File: src/rtl/comparator_bist_pkg.sv
// Shared types for the comparator self-test engine: FSM states and the golden a>b reference.
package comparator_bist_pkg;

   typedef enum logic [1:0] {IDLE, HOLD, CHECK, DONE} state_t;

   localparam int MAX_WIDTH = 8;

   function automatic logic gt_golden(input logic [MAX_WIDTH-1:0] a, input logic [MAX_WIDTH-1:0] b);
      return a > b;
   endfunction

endpackage

File: src/rtl/comparator_bist_operand_sweeper.sv
// Operand vector counter: A is the upper half, B the lower half, so B sweeps fastest.
module operand_sweeper #(
   parameter int WIDTH = 2
) (
   input  logic             clk,
   input  logic             rst,
   input  logic             clr,
   input  logic             en,
   output logic [WIDTH-1:0] vec_a,
   output logic [WIDTH-1:0] vec_b,
   output logic             last
);

   localparam int CW = 2 * WIDTH;

   logic [CW-1:0] cnt_q, cnt_d;

   always_comb begin
      cnt_d = cnt_q;
      if (clr) begin
         cnt_d = '0;
      end else if (en) begin
         cnt_d = cnt_q + CW'(1);
      end
   end

   always_ff @(posedge clk) begin
      if (rst) begin
         cnt_q <= '0;
      end else begin
         cnt_q <= cnt_d;
      end
   end

   assign vec_a = cnt_q[CW-1:WIDTH];
   assign vec_b = cnt_q[WIDTH-1:0];
   assign last  = &cnt_q;

endmodule

File: src/rtl/comparator_bist.sv
// Exhaustive self-test of a greater-than comparator: sweeps all (A,B) pairs, holds each
// SETTLE cycles, checks dut_gt against a>b, counts mismatches and captures the first one.
module comparator_bist
   import comparator_bist_pkg::*;
#(
   parameter int WIDTH  = 2,
   parameter int SETTLE = 1
) (
   input  logic               clk,
   input  logic               rst,
   input  logic               start,
   output logic [WIDTH-1:0]   dut_a,
   output logic [WIDTH-1:0]   dut_b,
   input  logic               dut_gt,
   output logic               busy,
   output logic               done,
   output logic               pass,
   output logic [2*WIDTH:0]   err_count,
   output logic               fail_valid,
   output logic [WIDTH-1:0]   first_fail_a,
   output logic [WIDTH-1:0]   first_fail_b
);

   localparam int EW = 2 * WIDTH + 1;
   localparam int SW = (SETTLE > 1) ? $clog2(SETTLE) : 1;
   // With no settle time every vector is checked on the cycle it appears.
   localparam state_t VEC_STATE = (SETTLE == 0) ? CHECK : HOLD;

   state_t          state_q, state_d;
   logic [SW-1:0]   settle_q, settle_d;
   logic            busy_q, busy_d;
   logic            done_q, done_d;
   logic            pass_q, pass_d;
   logic [EW-1:0]   err_q, err_d;
   logic            fv_q, fv_d;
   logic [WIDTH-1:0] ffa_q, ffa_d;
   logic [WIDTH-1:0] ffb_q, ffb_d;
   logic            sweep_clr, sweep_en, sweep_last, mismatch;

   operand_sweeper #(.WIDTH(WIDTH)) u_sweeper (
      .clk   (clk),
      .rst   (rst),
      .clr   (sweep_clr),
      .en    (sweep_en),
      .vec_a (dut_a),
      .vec_b (dut_b),
      .last  (sweep_last)
   );

   always_comb begin
      state_d   = state_q;
      settle_d  = settle_q;
      busy_d    = busy_q;
      done_d    = done_q;
      pass_d    = pass_q;
      err_d     = err_q;
      fv_d      = fv_q;
      ffa_d     = ffa_q;
      ffb_d     = ffb_q;
      sweep_clr = 1'b0;
      sweep_en  = 1'b0;
      mismatch  = 1'b0;
      case (state_q)
         IDLE, DONE: begin
            if (start) begin
               state_d   = VEC_STATE;
               sweep_clr = 1'b1;
               settle_d  = '0;
               busy_d    = 1'b1;
               done_d    = 1'b0;
               pass_d    = 1'b0;
               err_d     = '0;
               fv_d      = 1'b0;
               ffa_d     = '0;
               ffb_d     = '0;
            end
         end
         HOLD: begin
            if (int'(settle_q) >= SETTLE - 1) begin
               state_d = CHECK;
            end else begin
               settle_d = settle_q + SW'(1);
            end
         end
         CHECK: begin
            mismatch = (dut_gt != gt_golden(MAX_WIDTH'(dut_a), MAX_WIDTH'(dut_b)));
            if (mismatch) begin
               err_d = err_q + EW'(1);
               if (!fv_q) begin
                  fv_d  = 1'b1;
                  ffa_d = dut_a;
                  ffb_d = dut_b;
               end
            end
            if (sweep_last) begin
               state_d = DONE;
               busy_d  = 1'b0;
               done_d  = 1'b1;
               pass_d  = (err_d == '0);
            end else begin
               sweep_en = 1'b1;
               settle_d = '0;
               state_d  = VEC_STATE;
            end
         end
         default: state_d = IDLE;
      endcase
   end

   always_ff @(posedge clk) begin
      if (rst) begin
         state_q  <= IDLE;
         settle_q <= '0;
         busy_q   <= 1'b0;
         done_q   <= 1'b0;
         pass_q   <= 1'b0;
         err_q    <= '0;
         fv_q     <= 1'b0;
         ffa_q    <= '0;
         ffb_q    <= '0;
      end else begin
         state_q  <= state_d;
         settle_q <= settle_d;
         busy_q   <= busy_d;
         done_q   <= done_d;
         pass_q   <= pass_d;
         err_q    <= err_d;
         fv_q     <= fv_d;
         ffa_q    <= ffa_d;
         ffb_q    <= ffb_d;
      end
   end

   assign busy         = busy_q;
   assign done         = done_q;
   assign pass         = pass_q;
   assign err_count    = err_q;
   assign fail_valid   = fv_q;
   assign first_fail_a = ffa_q;
   assign first_fail_b = ffb_q;

endmodule

File: config.mk
export PLATFORM = ihp-sg13g2
export DESIGN_NAME = comparator_bist
export DESIGN_NICKNAME = d
export VERILOG_FILES = /design/src/rtl/comparator_bist_pkg.sv /design/src/rtl/comparator_bist_operand_sweeper.sv /design/src/rtl/comparator_bist.sv
export SDC_FILE = /design/constraint.sdc
export NUM_CORES = 1
export LEC_CHECK = 0
export ABC_AREA = 1
export BUFFER_PORTS_ARGS = -buffer_cell sg13g2_buf_2
export CAP_MARGIN = 40
export CORE_ASPECT_RATIO = 0.75
export CORE_MARGIN = 25
export CORE_UTILIZATION = 30
export DETAILED_ROUTE_END_ITERATION = 7
export MAX_ROUTING_LAYER = Metal4
export PLACE_DENSITY = 0.49
export SETUP_SLACK_MARGIN = 0.05
export SYNTH_ARGS = -nofsm -noshare
export SYNTH_HDL_FRONTEND = slang
export SYNTH_SLANG_ARGS = --single-unit
export TNS_END_PERCENT = 30
File: constraint.sdc
create_clock -name clk -period 3.1 [get_ports clk]
set_clock_uncertainty 0.05 [all_clocks]
set_input_delay 0.155 -clock clk [delete_from_list [all_inputs] [get_ports clk]]
set_output_delay 0.155 -clock clk [all_outputs]
set_load 0.03 [all_outputs]
Word-level counts from Yosys, hierarchy flattened
Index checks and enable logic that the tools add are counted.
{"block": "classes", "magnitude_cmp": 1, "n_addsub": 2, "reduce_logical": 10, "n_eq_ne": 8, "mux": 28}
{"cell": "two-way mux 5 bit", "count": 3}
{"cell": "two-way mux 2 bit", "count": 7}
{"cell": "two-way mux 1 bit", "count": 10}
{"cell": "one-hot mux 5 bit (2 select lines)", "count": 1}
{"cell": "inequality test 2 bit, second input constant", "count": 4}
{"cell": "one-hot mux 1 bit (2 select lines)", "count": 4}
{"cell": "one-hot mux 2 bit (2 select lines)", "count": 2}
{"cell": "AND reduction 4 bit", "count": 2}
{"cell": "one-hot mux 2 bit (3 select lines)", "count": 1}
{"cell": "AND reduction 3 bit", "count": 2}
{"cell": "adder 5 x 1 -> 5 bit, second input constant", "count": 1}
{"cell": "zero test 5 bit", "count": 1}
{"cell": "adder 4 x 1 -> 4 bit, second input constant", "count": 1}
{"cell": "equality test 2 bit, second input constant", "count": 2}
{"cell": "OR reduction 2 bit", "count": 2}
{"cell": "equality test 2 x 1 -> 1 bit, second input constant", "count": 1}
{"cell": "greater-than comparator 2 bit", "count": 1}
{"cell": "zero test 2 bit", "count": 1}
{"cell": "AND reduction 2 bit", "count": 1}
{"cell": "nonzero test 2 bit", "count": 1}
{"cell": "inequality test 1 bit", "count": 1}
{"block": "word_totals", "register_bits": 19, "elab_cells": 58}

Logic depth before layout (Yosys ltp)
Gate-level depths: netlist of the first run.
{"block": "logic_depth", "word_depth": 7, "depth_mapped": 13, "ltp_nobuf": 13}

By module
From an unflattened synthesis of the first run, not the netlist that was laid out.
{"block": "unflattened", "cells_unflattened": 136, "area_unflattened_um2": 1879.7}
{"mod": "comparator_bist", "cells_per_inst": 109, "n_inst": 1, "seq_area_each_um2": 734.8, "area_per_inst_um2": 1505.9}
{"mod": "operand_sweeper", "cells_per_inst": 27, "n_inst": 1, "seq_area_each_um2": 196.0, "area_per_inst_um2": 373.8}

Worst setup path before layout of the first run
No wires, ideal clock.
{"block": "synth_path", "path_type": "reg2reg", "start": "reg u_sweeper.cnt_q[3]", "end": "reg pass_q, in the netlist pass", "arrival_ns": 1.039, "setup_slack_ns": 1.893, "t_required_ns": 2.932, "path_stages_with_launch": 12, "setup_time_ns": 0.118, "cell_sequence": "dfrbpq_1 -> inv_4 -> nand2_2 -> nand2_1 -> nand3_1 -> nand3_1 -> nor2_1 -> xnor2_1 -> nand2_1 -> nor2_1 -> nand2_1 -> nand2_1"}
{"block": "synth_between", "elab_chain_len": 7, "elab_cells_between_ends": 10}
{"item": "start, declared", "line": "comparator_bist_operand_sweeper.sv:16", "source": "logic [CW-1:0] cnt_q, cnt_d;"}
{"item": "start signal, assigned", "line": "comparator_bist_operand_sweeper.sv:31", "source": "cnt_q <= cnt_d;"}
{"item": "greater-than comparator 2 bit", "line": "comparator_bist_pkg.sv:9", "source": "return a > b;"}
{"item": "inequality test 1 bit", "line": "comparator_bist.sv:86", "source": "mismatch = (dut_gt != gt_golden(MAX_WIDTH'(dut_a), MAX_WIDTH'(dut_b)));"}
{"item": "two-way mux 5 bit", "line": "comparator_bist.sv:87", "source": "if (mismatch) begin"}
{"item": "two-way mux 5 bit", "line": "comparator_bist.sv:63", "source": "case (state_q)"}
{"item": "zero test 5 bit", "line": "comparator_bist.sv:99", "source": "pass_d = (err_d == '0);"}
{"item": "two-way mux 1 bit", "line": "comparator_bist.sv:95", "source": "if (sweep_last) begin"}
{"item": "one-hot mux 1 bit (2 select lines)", "line": "comparator_bist.sv:63"}
{"item": "end signal, assigned", "line": "comparator_bist.sv:126", "source": "pass_q <= pass_d;"}
{"item": "end, declared", "line": "comparator_bist.sv:33", "source": "logic pass_q, pass_d;"}
Parallel ways exist; a longest one is shown, timed or not. The select of a mux whose other input is x is not followed.
A chain may end at the register's enable or synchronous reset.

Worst setup path in the final report of the first run
{"block": "layout_path", "start": "reg state_q[1]", "end": "reg ffb_q[1], in the netlist first_fail_b[1]"}
{"block": "layout_between", "elab_chain_len": 4, "elab_cells_between_ends": 10}
{"item": "start, declared", "line": "comparator_bist.sv:29", "source": "state_t state_q, state_d;"}
{"item": "start signal, assigned", "line": "comparator_bist.sv:122", "source": "state_q <= state_d;"}
{"item": "equality test 2 bit or zero test 2 bit (tied branches)"}
{"item": "OR reduction 2 bit", "line": "comparator_bist.sv:63"}
{"item": "inequality test 2 bit (no source line) or nonzero test 2 bit (tied branches)"}
{"item": "AND reduction 4 bit (no source line)"}
{"item": "end signal, assigned", "line": "comparator_bist.sv:120", "source": "ffb_q <= '0;"}
{"item": "end signal, assigned", "line": "comparator_bist.sv:130", "source": "ffb_q <= ffb_d;"}
{"item": "end, declared", "line": "comparator_bist.sv:37", "source": "logic [WIDTH-1:0] ffb_q, ffb_d;"}
Parallel ways exist; a longest one is shown, timed or not.

==> results of run 1 <==
-- sequential cells by signal, indices dropped and copies added (netlist names) --
| register | cells |
|---|---|
| busy | 1 |
| done | 1 |
| err_count | 5 |
| fail_valid | 1 |
| first_fail_a | 2 |
| first_fail_b | 2 |
| pass | 1 |
| state_q | 2 |
| u_sweeper.cnt_q | 4 |
-- metrics by stage --
step / setup slack [ns] / power, mW
after CTS: 1.76 / 0.524
after detailed placement: 1.78 / 0.408
after global placement: 1.85 / 0.409
after global routing: 1.60 / 0.541
after floorplan: 1.89 / 0.390
final: 1.77 / 0.519
-- report_power, final --
group	total [mW]	internal [mW]	switching [mW]
combinational	0.0520	0.0162	0.0358
clock	0.115	0.0602	0.0546
sequential	0.352	0.346	0.00566
-- worst max-delay path: stages, from the launching register on --
cell and delay [ns]:
dfrbpq_1 0.22, nand2_2 0.12, inv_1 0.13, buf_1 0.17, nor3_2 0.08, o21ai_1 0.24, inv_2 0.09, nor2_1 0.07
nor3_1 0.05
-- layout make-up --
type	count	area [sq um]
inverters	16	107
flip-flops and latches	19	931
repair buffers	23	203
multi-input cells	91	797
clock buffers	5	72.6
fillers	390	3550
tie cells	19	138
clock inverters	1	5.44
-- worst max-delay path by stage --
stage	from	depth (start not counted)	endpoint
global route	state_q[1]	8	first_fail_a[0]
floorplan	u_sweeper.cnt_q[3]	11	pass
CTS	state_q[1]	7	first_fail_b[1]
finish	state_q[1]	8	first_fail_b[1]
global placement	state_q[1]	8	first_fail_a[1]
detailed placement	state_q[1]	7	first_fail_b[1]
-- layout by cell type (no fill, tap or decap) --
master | netlist | layout
nor2_1 | 21 | 21
a21oi_1 | 13 | 13
inv_4 | 3 | 3
nand2_2 | 3 | 3
dfrbpq_1 | 19 | 19
nand2b_1 | 2 | 2
xnor2_1 | 3 | 3
tiehi | 1 | 19
inv_2 | 2 | 2
nor4_1 | 1 | 1
inv_1 | 11 | 12
nor2_2 | 1 | 1
nor3_1 | 8 | 8
buf_1 | 1 | 3
xor2_1 | 1 | 1
o21ai_1 | 2 | 2
buf_2 | 1 | 20
buf_4 | 0 | 5
nand3_1 | 8 | 8
nand2_1 | 24 | 24
a21o_1 | 2 | 2
nor3_2 | 2 | 2
-- per-layer routing --
metal / global-route usage (%) / vias to the layer above
Metal5: - / -
Metal4: 0 / 0
Metal3: 5.44 / 13
Metal2: 7.15 / 390
Metal1: - / 502
-- kinds of logic (layout without fill, tap and decap cells) --
kind of cell / Yosys count / count (layout) / share of synthesized area, %
other: 1 / 19 / 0.391
AND/OR/NAND/NOR: 70 / 70 / 31.1
buffers and inverters: 18 / 45 / 6.64
AO/OA/AOI/OAI: 17 / 17 / 8.69
flip-flops: 19 / 19 / 50.1
XOR/XNOR: 4 / 4 / 3.13
==> flow_metrics.tcl, run 1 <==
set metrics [dict create \
    fmax_mhz 750 \
    die_y_microns 118 \
    hp-class "primary input to flip-flop" \
    worst_ep_arrival_time_ns 1.36 \
    cts_buffers 5 \
    ios 21 \
    status "complete, no violations" \
    grt_pass1_wl_microns 5620 \
    start_util_pct 32.0 \
    clk_latency_ns 0.19 \
    worst-path-max-fanout 8 \
    hold_ws_ns 0.0771 \
    metal2_length_microns 1760 \
    yosysMostFrequentCell "nand2_1" \
    yosys_warnings 1 \
    gp_congestion 0.620 \
    synth.top_cell.area_share_pct 50.1 \
    nWellTaps 0 \
    drive_gt1_share_pct 20.7 \
    core_sq_um 5800 \
    drc_errors 0 \
    antenna_left 0 \
    wl_metal3_microns 1720 \
    stdcell_count 174 \
    rows 17 \
    post_cts_resized 0 \
    vdd_drop_max_mv 3.25 \
    worstHoldPathCells 2 \
    r2r_end "first_fail_b[1]" \
    yosys_most_used_dff "dfrbpq_1" \
    synthTopCellsByArea "dfrbpq_1, nand2_1, nor2_1" \
    cts_hold_buffers 0 \
    gr-total-overflow 0 \
    ys_ff_latch 19 \
    placed_cells 168 \
    drv_cap 0 \
    synthDistinctLibCells 21 \
    area.growth.synth_to_final_pct 21.3 \
    leakagePower_nw 226 \
    place_area_sq_um 2180 \
    setup_tns_ns 0 \
    clk_pin_slew_worst_paths_ns 0.04 \
    dieArea_sq_um 16600 \
    finalCoreUtilization_pct 38.9 \
    layout_min_cycle_time_ns 1.33 \
    routedWlPerCell_microns 20.1 \
    syn_avg_cell_area_sq_um 14.4 \
    antenna_found_initial 0 \
    die_x_microns 141 \
    routed_wl_microns 3500 \
    first_global_vias 968 \
    tritoncts "built" \
    hp-start "rst" \
    timing.final.max_slew_violations 0 \
    synth_commonest_cells "nand2_1, nor2_1, dfrbpq_1" \
    cp-start-kind "flip-flop" \
    vias 905 \
    r2r_start "state_q[1]" \
    setup_viol 0 \
    required_ns 3.12 \
    grt_max_degree 9 \
    post-cts-setup-buffers 0 \
    syn_area_sq_um 1860 \
    drv_fanout 0 \
    num_antenna_cells 0 \
    tightest_slew_ns 0.255 \
    end_kind "flip-flop" \
    r2r_setup_slack_ns 1.77 \
    syn_inst 129 \
    post-route-period-util_pct 43.0 \
    root_buffer "buf_4" \
    power_density_nw_per_um2 230 \
    rsz0062_at_grt "no" \
    maxUsedRoutingLayer "Metal4" \
    whs_endpoint "first_fail_a[1]" \
    dp_hpwl_microns 2920 \
    track_usage_pct 4.31 \
    drt-pass1-iter-count 4 \
    htreeDepth 2 \
    slew_headroom_pct 89.8 \
    drt-vias-per-instance 5.20 \
    clock-sinks 19 \
    dr.first_iter.drc_count 70 \
    yosysSeqAreaShare_pct 50.1 \
    finalHoldViolCount 0 \
    ctsLongestPathBuffers 2 \
    worstSetupPathType "flip-flop to flip-flop" \
    r2r_cells 8 \
    portBuffers 20 \
    final_nets 179 \
    design_area_sq_um 2250 \
    routed-wl-metal4_microns 22 \
    synth.largest_area_cell "dfrbpq_1" \
]
No activity file was read; power rests on OpenSTA's default activity.
==> run 2, diff against run 1 <==
- clock period: 3.1 -> 1.4 ns (I/O delays scaled with it)
==> run 2 against run 1 <==
Non-clock buffer count up 3; sequential power up 120%; utilization up 0.41 points; register-to-register slack worse by 1.6 ns; setup slack worse by 1.6 ns; largest cell class unchanged; clock power up 120%; cell count up 1.7%.
==> flow_metrics.tcl, run 2 (synthesis results as in run 1) <==
set metrics [dict create \
    worstSetupPathType "flip-flop to flip-flop" \
    rows 17 \
    gr-total-overflow 0 \
    leakagePower_nw 224 \
    routedWlPerCell_microns 20.8 \
    finalHoldViolCount 0 \
    r2r_start "u_sweeper.cnt_q[3]" \
    dpl_worst_slack_ns 0.118 \
    drv_cap 0 \
    cp_top_family "simple AND/OR/NAND/NOR gates" \
    cp-start-kind "flip-flop" \
    num_antenna_cells 0 \
    drc_errors 0 \
    dp_hpwl_microns 3030 \
    multi_input_comb_area_sq_um 797 \
    final_nets 182 \
    slew_headroom_pct 92.9 \
    routed_wl_microns 3690 \
    clk_latency_ns 0.19 \
    portBuffers 20 \
    drt-vias-per-instance 5.19 \
    finalCoreUtilization_pct 39.3 \
    drv_fanout 0 \
    startpoint "u_sweeper.cnt_q[3]" \
    nWellTaps 0 \
    start_util_pct 32.0 \
    dieArea_sq_um 16600 \
    drt-pass1-iter-count 4 \
    metal2_length_microns 1920 \
    end_kind "flip-flop" \
    track_usage_pct 4.55 \
    first_global_vias 959 \
    regArea_sq_um 931 \
    vias 918 \
    fillers 388 \
    layout_min_cycle_time_ns 1.26 \
    finalWorstSetupSlack_ns 0.142 \
    p_int_mw 0.939 \
    ios 21 \
    swShare_pct 18.6 \
    post-route-period-util_pct 89.8 \
    seq_power_share_pct 67.6 \
    wl_metal3_microns 1730 \
    stdcell_count 177 \
    r2r_cells 11 \
    layout.cells.most_common "nand2_1" \
    setup_viol 0 \
    area.growth.synth_to_final_pct 22.6 \
    antenna_found_initial 0 \
    mostFrequentLayoutCells "nand2_1, nor2_1, buf_2, dfrbpq_1, tiehi" \
    antenna_left 0 \
    vdd_drop_max_mv 3.36 \
    path_cells "inv_4 > nand2_2 > nand2_1 > nand3_1 > nand3_1 > nor2_1 > xnor2_1 > nand2_1 > nor2_1 > nand2_1 > nand2_1" \
    timing.final.max_slew_violations 0 \
    drive_gt1_share_pct 20.9 \
    ctsLongestPathBuffers 2 \
    largest_reg_flops 5 \
    cpPeakStageDelay_ns 0.29 \
    cpMaxStageDelayCell "dfrbpq_1" \
    clk_pin_slew_worst_paths_ns 0.04 \
    power_density_nw_per_um2 507 \
    tritoncts "built" \
    worst-path-max-fanout 7 \
    rsz0062_at_grt "yes" \
    root_buffer "buf_4" \
    cp_common_cell "nand2_1" \
    cts_buffers 5 \
    placed_cells 170 \
    status "complete, no violations" \
    r2r_end "pass" \
    setup_tns_ns 0 \
    cts_hold_buffers 0 \
    cp_num_buf_inv 1 \
    switchingPower_mw 0.214 \
    clock-sinks 19 \
    required_ns 1.42 \
    endpoint "pass" \
    fmax_mhz 795 \
    worst_ep_arrival_time_ns 1.28 \
    routed-wl-metal4_microns 36 \
    grt_pass1_wl_microns 5790 \
    die_x_microns 141 \
    core_sq_um 5800 \
    gp_congestion 0.611 \
    tightest_slew_ns 0.178 \
    dr.first_iter.drc_count 73 \
    r2r_setup_slack_ns 0.14 \
    grt_max_degree 8 \
    path_depth 11 \
    hp-class "primary input to flip-flop" \
    pwr-share-comb_pct 10.5 \
    pwr-share-clk_pct 22.0 \
    htreeDepth 2 \
    die_y_microns 118 \
]
## run 2: cell count changes in the layout (fill, tap and decap cells not counted), sizes merged
cell	previous run	this run
buf	28	31
## run 2: per-stage QoR
stage / area (sq um) / hold WS [ns] / power (mW)
after floorplan: 1990 / 0.0787 / 0.865
after global placement: 2190 / 0.228 / 0.909
after detailed placement: 2190 / 0.226 / 0.909
after CTS: 2270 / 0.0213 / 1.17
after global routing: 2280 / 0.0400 / 1.21
final: 2280 / 0.0262 / 1.15
## run 2: repair_timing
| item | CTS | global route |
|---|---|---|
| gates resized for setup | 0 | 0 |
| setup endpoints to repair | 0 | 6 |
| setup buffers | 0 | 1 |
## run 2: worst min-delay path by stage
stage	startpoint	endpoint	slack [ns]	cells past startpoint
after floorplan	rst	first_fail_a[1]	0.08	1
after global placement	start	state_q[0]	0.23	3
after detailed placement	start	state_q[0]	0.23	3
after CTS	start	state_q[0]	0.02	3
after global routing	start	state_q[0]	0.04	3
final	start	state_q[0]	0.03	3
## run 2: power groups by stage
stage                     Combinational, mW  Clock (mW)  Sequential, mW
final                                 0.121       0.254           0.779
after global routing                  0.137       0.289           0.782
after CTS                             0.121       0.266           0.780
after detailed placement              0.121           0           0.789
after global placement                0.121           0           0.787
after floorplan                      0.0604           0           0.804
## run 2: per-layer routing
metal   vias up  share of wire [%]  GRT usage [%]
Metal3       11                 47           5.52
Metal1      504                  -              -
Metal4        0               0.98              0
Metal5        -                  0              -
Metal2      403                 52           7.84
## run 2: area by class of cell
type,count,area share [%]
sequential,19,40.9
multi-input combinational,91,35.0
timing repair buffer,26,9.96
tie,19,6.06
inverter,16,4.70
clock buffer,5,3.19
clock inverter,1,0.239
## run 2: worst min-delay path, cell delays in order
cell and delay [ns]:
buf_2 0.07, nor2_1 0.05, nor3_1 0.04
